--- src/rtl/dmem_arbiter.sv ---
// Two-port round-robin arbiter/sequencer in front of a single-port data memory.
// Define DMEM_ARB_FIXED_PRIO_EN to make port 0 win every tie instead of round-robin.
module dmem_arbiter #(
  parameter int AW = 8,
  parameter int DW = 8
) (
  input  logic          clk,
  input  logic          rst,
  input  logic          req0_i,
  input  logic          req1_i,
  input  logic          we0_i,
  input  logic          we1_i,
  input  logic [AW-1:0] addr0_i,
  input  logic [AW-1:0] addr1_i,
  input  logic [DW-1:0] wdata0_i,
  input  logic [DW-1:0] wdata1_i,
  output logic          ack0_o,
  output logic          ack1_o,
  output logic [DW-1:0] rdata0_o,
  output logic [DW-1:0] rdata1_o,
  output logic          busy_o,
  output logic [AW-1:0] mem_addr_o,
  output logic [DW-1:0] mem_wdata_o,
  output logic          mem_wren_o,
  input  logic [DW-1:0] mem_rdata_i
);

  localparam logic [0:0] ST_IDLE   = 1'b0;
  localparam logic [0:0] ST_ACCESS = 1'b1;

  logic [0:0]    state_q, state_d;
  logic          sel_q, sel_d;
  logic          last_q, last_d;
  logic          ack0_q, ack0_d;
  logic          ack1_q, ack1_d;
  logic [DW-1:0] rdata0_q, rdata0_d;
  logic [DW-1:0] rdata1_q, rdata1_d;

  logic          elig0, elig1, anyElig, grant;
  logic          reqSel, weSel;
  logic [AW-1:0] addrSel;
  logic [DW-1:0] wdataSel;

  // A port acked this cycle is masked so a still-high req is not granted twice.
  always_comb begin
    elig0   = req0_i & ~ack0_q;
    elig1   = req1_i & ~ack1_q;
    anyElig = elig0 | elig1;
`ifdef DMEM_ARB_FIXED_PRIO_EN
    grant = ~elig0;
`else
    if (elig0 && elig1) begin
      grant = ~last_q;
    end else begin
      grant = ~elig0;
    end
`endif
  end

  always_comb begin
    reqSel   = sel_q ? req1_i   : req0_i;
    weSel    = sel_q ? we1_i    : we0_i;
    addrSel  = sel_q ? addr1_i  : addr0_i;
    wdataSel = sel_q ? wdata1_i : wdata0_i;
  end

  always_comb begin
    state_d  = state_q;
    sel_d    = sel_q;
    last_d   = last_q;
    ack0_d   = 1'b0;
    ack1_d   = 1'b0;
    rdata0_d = rdata0_q;
    rdata1_d = rdata1_q;
    case (state_q)
      ST_IDLE: begin
        if (anyElig) begin
          sel_d   = grant;
          state_d = ST_ACCESS;
        end
      end
      ST_ACCESS: begin
        state_d = ST_IDLE;
        last_d  = sel_q;
        // A request dropped during the access cycle is a cancel: no ack, no data.
        if (reqSel) begin
          if (sel_q) begin
            ack1_d = 1'b1;
            if (!weSel) rdata1_d = mem_rdata_i;
          end else begin
            ack0_d = 1'b1;
            if (!weSel) rdata0_d = mem_rdata_i;
          end
        end
      end
      default: state_d = ST_IDLE;
    endcase
  end

  always_ff @(posedge clk or posedge rst) begin
    if (rst) begin
      state_q  <= ST_IDLE;
      sel_q    <= 1'b0;
      last_q   <= 1'b1;
      ack0_q   <= 1'b0;
      ack1_q   <= 1'b0;
      rdata0_q <= '0;
      rdata1_q <= '0;
    end else begin
      state_q  <= state_d;
      sel_q    <= sel_d;
      last_q   <= last_d;
      ack0_q   <= ack0_d;
      ack1_q   <= ack1_d;
      rdata0_q <= rdata0_d;
      rdata1_q <= rdata1_d;
    end
  end

  // Memory drive is decoded from state so reset forces wren high immediately.
  always_comb begin
    mem_addr_o  = '0;
    mem_wdata_o = '0;
    mem_wren_o  = 1'b1;
    if (state_q == ST_ACCESS) begin
      mem_addr_o  = addrSel;
      mem_wdata_o = wdataSel;
      mem_wren_o  = ~(reqSel & weSel);
    end
  end

  assign ack0_o   = ack0_q;
  assign ack1_o   = ack1_q;
  assign rdata0_o = rdata0_q;
  assign rdata1_o = rdata1_q;
  assign busy_o   = (state_q == ST_ACCESS);

endmodule

--- config.mk ---
export PLATFORM = asap7
export DESIGN_NAME = dmem_arbiter
export DESIGN_NICKNAME = d
export VERILOG_FILES = /design/src/rtl/dmem_arbiter.sv
export SDC_FILE = /design/constraint.sdc
export NUM_CORES = 1
export LEC_CHECK = 0
export BUFFER_PORTS_ARGS = -buffer_cell BUFx2_ASAP7_75t_R
export CAP_MARGIN = 20
export CORE_ASPECT_RATIO = 0.9
export CORE_MARGIN = 1
export CORE_UTILIZATION = 42
export CORNER = WC
export CTS_CLUSTER_DIAMETER = 50
export DETAILED_ROUTE_END_ITERATION = 7
export PLACE_DENSITY = 0.79
export SLEW_MARGIN = 20
export SYNTH_ARGS = -nofsm -noshare
export SYNTH_HDL_FRONTEND = slang
export SYNTH_SLANG_ARGS = --single-unit
--- constraint.sdc ---
# times in ps, capacitances in fF
create_clock -name clk -period 310 [get_ports clk]
set_input_delay 46.5 -clock clk [delete_from_list [all_inputs] [get_ports clk]]
set_output_delay 46.5 -clock clk [all_outputs]
set_load 1 [all_outputs]
==> results of run 1 <==
-- cell families (layout without fill, tap and decap cells) --
family	after synthesis	count (layout)
AOI/OAI and AO/OA	37	37
buffers and inverters	36	122
DFF	21	21
other	1	21
and+or+nand+nor	60	60
-- sequential cells by signal (all words and copies together), names as in the netlist --
name / count
ack0_o: 1
ack1_o: 1
busy_o: 1
last_q: 1
rdata0_o: 8
rdata1_o: 8
sel_q: 1
-- power by group --
group          leakage [nW]  internal, mW  switching [mW]
clock network          3.77        0.0102          0.0179
logic                   242         0.136          0.0981
registers              53.2         0.107          0.0111
-- how the worst max path moves through the flow --
stage	from	end	slack, ps	cells past startpoint
floorplan	busy_o	rdata0_o[0]	6	4
global placement	sel_q	mem_wdata_o[6]	-11	5
detailed placement	sel_q	mem_wdata_o[6]	-15	5
CTS	sel_q	mem_wdata_o[6]	-101	5
global route	sel_q	mem_wdata_o[6]	-111	5
finish	sel_q	mem_wdata_o[5]	-99	5
-- worst max-delay path: stages (launching register included) --
cell,delay (ps)
DFFASRHQNx1,120
BUFx6f,48
AND2x2,35
AO21x1,32
AND2x2,29
BUFx2,29
-- through the flow --
step	hold WS [ps]	cells	utilization (%)	power, mW	setup TNS, ps
2_1_floorplan	58.6	175	-	0.279	0
3_5_place_dp	84.9	298	61.8	0.348	-207
4_1_cts	6.48	307	63.7	0.382	-1840
5_1_grt	6.29	307	63.7	0.397	-2180
3_3_place_gp	83.4	298	61.8	0.345	-149
6_report	10.2	307	63.7	0.380	-1840
-- final cells by class --
| class | instances | area share (%) |
|---|---|---|
| inverters | 25 | 3.98 |
| clock buffers | 4 | 1.03 |
| well taps | 46 | 4.76 |
| multi-input cells | 97 | 33.0 |
| repair buffers | 93 | 25.7 |
| tie cells | 21 | 3.26 |
| flip-flops and latches | 21 | 28.2 |
-- cells in the final DEF, fill, tap and decap left out --
cell / n
INVx2: 2
DFFASRHQNx1: 21
OR2x2: 1
BUFx6f: 6
OR3x1: 2
OR4x1: 8
AND4x2: 1
NAND2x1: 1
AND3x1: 1
AND2x2: 36
AND3x4: 1
TIEHIx1: 21
BUFx3: 2
AO21x1: 17
BUFx2: 89
OR5x1: 8
NOR2x1: 1
AO32x1: 1
OA21x2: 18
INVx1: 23
OAI21x1: 1
-- metal layers --
layer	part of all wire [%]	track usage (%)	wire [µm]
M7	0	0	0
M6	0	0	0
M5	15	5.43	72
M4	8.2	3.27	39
M3	44	14.7	208
M2	33	14.6	155
-- what timing repair did --
item,CTS,global route
setup buffers,3,0
endpoints found under the hold margin,7,0
pin swaps,6,6
cloned,1,0
hold buffers,1,0
resized for setup,7,0
setup endpoints to repair,26,34
==> results.txt, run 1 <==
Clock latency at the later pin of the worst-skew pair - 69 ps
# DRC - 0
Leak - 299 nW
Die Y - 8.45 µm
Fin crit period - 409 ps
Drt total wl - 476 µm
Setup violations, final - 34
Worst reg2reg path startpoint - busy_o
Initial Util - 43.9%
Synth area leaders - DFFASRHQNx1 (41%), AND2x2 (16%), OA21x2 (9.5%)
Adder-Cell Fraction of Synth Area - 0%
Top-count cell post-synth - AND2x2
FF/Latch Area - 7.96 µm²
Library cells used by synthesis - 21
CTS tree - built
CP Max Fanout - 17
Antenna diode count - 0
CTS buffer count - 3
Synth Instances - 155
Power Dens Cells - 13,500 nW/µm²
Post-synthesis sequential element count - 21
Area occupied by multi-input gates - 9.30 µm²
I/O pins - 82
Core Area - 44.3 µm²
Worst endpoint required time - 264 ps
Critical path class - register to primary output
Setup WS post-layout - -99.4 ps
Cells on Worst Hold Path - 2
Post-synthesis cell area - 19.4 µm²
Seq/Total Area, Yosys - 41.0%
Hold Fails Final Rpt - 0
Final #Nets - 308
Sinks on the clock net - 21
R2r worst-path depth - 4
Yosys warning total - 1
Grt total ovfl - 0
DRT Pass-1 Iters - 2
DP Worst Slack - -14.6 ps
Dpl hpwl - 393 µm
Avg Synthesized Cell Area - 0.125 µm²
FF-to-FF setup slack - -14 ps
Longest Clk Path Bufs - 2
Compound-Gate Fraction of Synth Area - 18.3%
Clk_skew - 6.42 ps
Starting DRT DRC Count - 10
Max VDD drop - 4.17 mV
H-tree level count - 1
Port buffer count - 81
WP data arrival - 363 ps
Slew HR - 60.9%
Crit. End Element - primary output
Number of global-route vias before repair - 1,799
Startpoint type of the worst setup path - register
Fill cells - 282
XOR/XNOR Fraction of Synth Area - 0%
Hold endpoint - ack0_o
Critical R2R Capture - rdata0_o[4]
Clk slew on worst S/H paths - 52 ps
Asr flop ratio synth - 100%
Placer Congestion - 0.508
Main synth FF type - DFFASRHQNx1
Die Area - 77.5 µm²
Wire per inst - 1.55 µm
RSZ-0062 raised after global routing - yes
Vias - 1,758
Status - complete, but fails checks
Hold Crit Class - input pin to register
Slew @ Worst Pin - 125 ps
Final Cycle Share - 132%
Routed Antenna Nets - 0
Simple-Gate Fraction of Synth Area - 29.6%
Largest net degree at the start of global routing - 18
Top cells by count, synth - AND2x2 (36), INVx1 (23), DFFASRHQNx1 (21), OA21x2 (18), AO21x1 (17)
First-pass GRT wire length - 774 µm
Total global-route track usage - 7.66%
Area after DPL - 27.3 µm²
Failing checks - setup timing
Max-slew violations - 0
Synthesis-to-layout area growth - 45.0%
Die Width - 9.17 µm
Hold path start - req0_i
Fraction of layout cells with a size suffix above 1 - 59.8%
Synth top area share - 41.0%
Design Area, Final - 28.2 µm²
Max Fclk - 2440 MHz
# Max-Cap Violations - 0
Clock Root Buffer - BUFx2
Row count - 23
Yosys top cell by area - DFFASRHQNx1
Main combinational cell family by area after synthesis - simple AND/OR/NAND/NOR gates
DR vias/cell - 5.73
Note: power is estimated with default switching activity, not from simulation.
==> run 2, diff against run 1 <==
--- a/config.mk
+++ b/config.mk
@@ -5,7 +5,7 @@
 export SDC_FILE = /design/constraint.sdc
 export NUM_CORES = 1
 export LEC_CHECK = 0
-export BUFFER_PORTS_ARGS = -buffer_cell BUFx2_ASAP7_75t_R
+export BUFFER_PORTS_ARGS = -buffer_cell BUFx4_ASAP7_75t_R
 export CAP_MARGIN = 20
 export CORE_ASPECT_RATIO = 0.9
 export CORE_MARGIN = 1
==> results.txt, run 2 (same netlist as run 1, synthesis figures left out) <==
Status - complete, but fails checks
Failing checks - setup timing
Clk slew on worst S/H paths - 56 ps (+4 ps)
R2r worst-path depth - 4 (unchanged)
H-tree level count - 1 (unchanged)
Max-slew violations - 0 (unchanged)
Sinks on the clock net - 21 (unchanged)
Most frequent cells in the layout - BUFx4 (80), AND2x2 (36), INVx1 (23)
Starting DRT DRC Count - 10 (unchanged)
Slowest Stage Delay on Critical Path - 121 ps (about the same)
WP data arrival - 373 ps (+10 ps)
CP dominant cell by count - AND2x2
Initial Util - 43.9% (unchanged)
Slew HR - 50.0% (-11 points)
Hold Fails Final Rpt - 0 (unchanged)
Final Cycle Share - 135% (+3.2 points)
Clock latency at the later pin of the worst-skew pair - 71 ps (+2 ps)
Crit-path slowest cell - DFFASRHQNx1
DR vias/cell - 5.77 (+0.75%)
Leak - 373 nW (+25%)
Hold Crit Class - input pin to register
Max Fclk - 2380 MHz (-2.4%)
Critical path class - register to primary output
Die Area - 77.5 µm² (unchanged)
Row count - 23 (unchanged)
Longest Clk Path Bufs - 2 (unchanged)
Vias - 1,777 (+1.1%)
Synthesis-to-layout area growth - 58.5%
# DRC - 0 (unchanged)
Grt total ovfl - 0 (unchanged)
Max VDD drop - 4.21 mV (+0.94%)
Placer Congestion - 0.518 (+1.8%)
Fraction of layout cells with a size suffix above 1 - 59.9% (+0.15 points)
Total power - 0.421 mW (+11%)
Core Area - 44.3 µm² (unchanged)
Wire per inst - 1.60 µm (+3.4%)
DP Worst Slack - -22.0 ps (-7.39 ps)
# Max-Cap Violations - 0 (unchanged)
Worst endpoint required time - 264 ps (about the same)
Port buffer count - 81 (unchanged)
I/O pins - 82 (unchanged)
Setup violations, final - 34 (unchanged)
Setup_tns - -1887 ps (-47.2 ps)
Hold path start - req0_i
Routed Antenna Nets - 0 (unchanged)
CTS tree - built
Clock Root Buffer - BUFx2
Slew @ Worst Pin - 160 ps (+35.0 ps)
Hold endpoint - ack0_o
Critical R2R Capture - rdata1_o[2]
CTS buffer count - 3 (unchanged)
CP Max Fanout - 16 (-1)
CP Buf/Inv Count - 2 (unchanged)
Startpoint type of the worst setup path - register
RSZ-0062 raised after global routing - yes
Cells on Worst Hold Path - 2 (unchanged)
Total global-route track usage - 7.93% (+0.27 points)
Clk_skew - 7.85 ps (+1.43 ps)
DRT Pass-1 Iters - 3 (+1)
Dpl hpwl - 410 µm (+4.4%)
First-pass GRT wire length - 786 µm (+1.6%)
Drt total wl - 494 µm (+3.8%)
Die Y - 8.45 µm (unchanged)
Final #Nets - 309 (+0.32%)
Fin crit period - 419 ps (+10.1 ps)
Crit path cell chain - BUFx6f > AND2x2 > AO21x1 > AND2x2 > BUFx4
Antenna diode count - 0 (unchanged)
Top delay family on crit path - flip-flops
Die Width - 9.17 µm (unchanged)
Power Dens Cells - 13,700 nW/µm² (+1.4%)
Number of global-route vias before repair - 1,816 (+0.94%)
Setup WS post-layout - -109 ps (-10.1 ps)
Core Util, Final - 69.6% (+5.9 points)
Worst reg2reg path startpoint - sel_q
Most common cell after layout, fill and taps aside - BUFx4
FF-to-FF setup slack - -5 ps (+9 ps)
Crit. End Element - primary output
Largest net degree at the start of global routing - 20 (+2)
run 2: cell types whose count changed in the layout (fill, tap and decap cells not counted):
cell / before / now
BUFx10: 0 / 1
BUFx4: 0 / 80
BUFx3: 2 / 3
BUFx2: 89 / 7
BUFx6f: 6 / 7
run 2: final cells by class:
| type | instances | area, µm² |
|---|---|---|
| fillers | 261 | 13.5 |
| repair buffers | 94 | 9.74 |
| multi-input cells | 97 | 9.30 |
| flip-flops and latches | 21 | 7.96 |
| well taps | 46 | 1.34 |
| inverters | 25 | 1.12 |
| tie cells | 21 | 0.919 |
| clock buffers | 4 | 0.423 |
run 2: through the flow:
step	hold slack, ps	cell area [µm²]	instances
2_1_floorplan	58.6	20.3	175
3_3_place_gp	98.8	29.8	299
3_5_place_dp	101	29.8	299
4_1_cts	11.9	30.8	308
5_1_grt	9.03	30.8	308
6_report	14.1	30.8	308
run 2: layer usage:
metal	vias up	routed length [µm]	GRT usage, %
M4	66	47	3.42
M7	-	0	0
M6	0	0	0
M2	883	154	15.0
M1	705	-	-
M5	0	69	5.14
M3	123	222	15.7
run 2: where the power goes:
group          switching [mW]  internal, mW  total (mW)
clock network          0.0186        0.0184      0.0370
registers              0.0110         0.107       0.118
logic                  0.0985         0.168       0.266
total                   0.128         0.293       0.421
run 2: repair_timing:
action | in CTS | in global routing
pin swaps | 1 | 1
hold buffers | 0 | 0
hold endpoints to repair | 0 | 0
setup buffers | 3 | 1
gates cloned | 2 | 0
gates resized for setup | 8 | 1
endpoints found under the setup margin | 34 | 34
run 2: worst max path at each step:
stage	startpoint	end	slack, ps	cells past startpoint
finish	sel_q	mem_wdata_o[4]	-109	5
global route	sel_q	mem_addr_o[3]	-124	5
CTS	sel_q	mem_wdata_o[4]	-113	5
detailed placement	sel_q	mem_wdata_o[4]	-22	5
global placement	sel_q	mem_addr_o[7]	-18	5
floorplan	busy_o	rdata0_o[0]	6	4
==> run 3, diff against run 2 <==
--- a/config.mk
+++ b/config.mk
@@ -14,6 +14,7 @@
 export CTS_CLUSTER_DIAMETER = 50
 export DETAILED_ROUTE_END_ITERATION = 7
 export PLACE_DENSITY = 0.79
+export SKIP_LAST_GASP = 1
 export SLEW_MARGIN = 20
 export SYNTH_ARGS = -nofsm -noshare
 export SYNTH_HDL_FRONTEND = slang
==> results.txt, run 3 (same netlist as run 1, synthesis figures left out) <==
Dpl cells - 299 (unchanged)
Hold Slack - 13.5 ps (-0.507 ps)
FF/Latch Area - 7.96 µm² (unchanged)
Port buffer count - 81 (unchanged)
M2 Resource Use GR - 15.0% (+0.047 points)
Clk slew on worst S/H paths - 56 ps (about the same)
Max Fclk - 2380 MHz (-0.25%)
Largest net degree at the start of global routing - 20 (unchanged)
Worst endpoint required time - 264 ps (about the same)
RSZ-0062 raised after global routing - yes
GR peak layer - M3
R2r worst-path depth - 7 (+3)
Longest Clk Path Bufs - 2 (unchanged)
Setup_tns - -2141 ps (-254 ps)
Fin crit period - 421 ps (+1.05 ps)
Cells on Worst Hold Path - 2 (unchanged)
I/O pins - 82 (unchanged)
DR vias/cell - 5.77 (about the same)
Placer Congestion - 0.518 (unchanged)
# Max-Cap Violations - 0 (unchanged)
DP Worst Slack - -22.0 ps (unchanged)
H-tree level count - 1 (unchanged)
Max-slew violations - 0 (unchanged)
# DRC - 0 (unchanged)
GR Util M3 - 15.7% (unchanged)
Drt total wl - 517 µm (+4.7%)
Hold endpoint - ack0_o
CP Max Fanout - 8 (-8)
Setup violations, final - 34 (unchanged)
FF-to-FF setup slack - -47 ps (-43 ps)
Slew HR - 49.9% (-0.069 points)
Routed Antenna Nets - 0 (unchanged)
Hold Crit Class - input pin to register
Final Cycle Share - 136% (+0.34 points)
Crit path cell chain - BUFx3 > BUFx6f > AND2x4 > AO21x1 > AND2x2 > BUFx6f
Final #Nets - 314 (+1.6%)
Max VDD drop - 4.73 mV (+12%)
Critical R2R Capture - rdata0_o[3]
Crit. End Element - primary output
WP data arrival - 374 ps (about the same)
Critical path class - register to primary output
Clock latency at the later pin of the worst-skew pair - 71 ps (about the same)
Slowest Stage Delay on Critical Path - 106 ps (-15 ps)
Setup WS post-layout - -111 ps (-1.05 ps)
Sinks on the clock net - 21 (unchanged)
Crit-path slowest cell - DFFASRHQNx1
Die Y - 8.45 µm (unchanged)
Dpl hpwl - 410 µm (unchanged)
Worst reg2reg path startpoint - sel_q
Row count - 23 (unchanged)
Clk_skew - 8.50 ps (+0.645 ps)
Core Util, Final - 72.6% (+3.0 points)
CTS Hold Bufs - 0 (unchanged)
Slew @ Worst Pin - 160 ps (+0.221 ps)
M4 Track Usage GR - 3.42% (unchanged)
CTS tree - built
Synthesis-to-layout area growth - 65.3%
Finished Layout Cells - 313 (+1.6%)
Power Dens Cells - 14,000 nW/µm² (+2.5%)
Wire per inst - 1.65 µm (+3.0%)
Die Area - 77.5 µm² (unchanged)
Total global-route track usage - 7.94% (+0.0094 points)
First-pass GRT wire length - 787 µm (+0.13%)
Leak - 406 nW (+8.8%)
Fraction of layout cells with a size suffix above 1 - 61.0% (+1.1 points)
Failing checks - setup timing
Vias - 1,807 (+1.7%)
Area occupied by multi-input gates - 9.83 µm² (+5.6%)
Number of global-route vias before repair - 1,816 (unchanged)
Hold path start - req0_i
Status - complete, but fails checks
Antenna diode count - 0 (unchanged)
Most common cell after layout, fill and taps aside - BUFx4
Startpoint type of the worst setup path - register
Top delay family on crit path - flip-flops
Core Area - 44.3 µm² (unchanged)
Fill cells - 249 (-4.6%)
Most frequent cells in the layout - BUFx4 (72), AND2x2 (28), INVx1 (23)
Die Width - 9.17 µm (unchanged)
Starting DRT DRC Count - 9 (-1)
CP dominant cell by count - BUFx6f
Hold Fails Final Rpt - 0 (unchanged)
Clock Root Buffer - BUFx2
DRT Pass-1 Iters - 2 (-1)
WP depth - 6 (+1)
Initial Util - 43.9% (unchanged)
CTS buffer count - 3 (unchanged)
CP Buf/Inv Count - 3 (+1)
Grt total ovfl - 0 (unchanged)
==> run 3: layer usage <==
metal	wire length (µm)	share of wire, %
M5	70	14
M7	0	0
M2	161	31
M3	235	45
M6	0	0
M4	49	9.5
==> run 3: final cells by class <==
cell class,instances,share of cell area [%]
multi-input cells,97,30.6
inverters,25,3.49
clock buffers,4,1.32
tie cells,21,2.86
repair buffers,99,32.8
flip-flops and latches,21,24.8
well taps,46,4.17
==> run 3: timing repair <==
item	4_1_cts	5_1_grt
cloned	2	2
pin swaps	1	13
resized for setup	7	31
setup buffers	3	4
setup endpoints to repair	34	34
hold endpoints to repair	0	0
==> run 3: worst max path at each step <==
| stage | start | endpoint | slack (ps) |
|---|---|---|---|
| final | sel_q | mem_addr_o[4] | -111 |
| after global placement | sel_q | mem_addr_o[7] | -18 |
| after CTS | sel_q | mem_wdata_o[4] | -113 |
| after floorplan | busy_o | rdata0_o[0] | 6 |
| after detailed placement | sel_q | mem_wdata_o[4] | -22 |
| after global routing | sel_q | mem_wdata_o[6] | -123 |
==> run 3: worst register-to-register path: cells and delay by family (launching register included) <==
kind            cells  stage delay [ps]
simple gates        1               68
flops               1              100
buf+inv             5              155
compound gates      1               31
==> run 3: power breakdown <==
group / switching [mW] / internal [mW] / total [mW]
logic: 0.110 / 0.187 / 0.296
registers: 0.0100 / 0.107 / 0.117
clock network: 0.0186 / 0.0184 / 0.0369
total: 0.138 / 0.312 / 0.450
==> run 3: per-stage QoR <==
step / cell area (µm²) / total power [mW]
5_1_grt: 32.1 / 0.467
3_3_place_gp: 29.8 / 0.377
4_1_cts: 30.8 / 0.424
3_5_place_dp: 29.8 / 0.379
6_report: 32.1 / 0.450
2_1_floorplan: 20.3 / 0.279
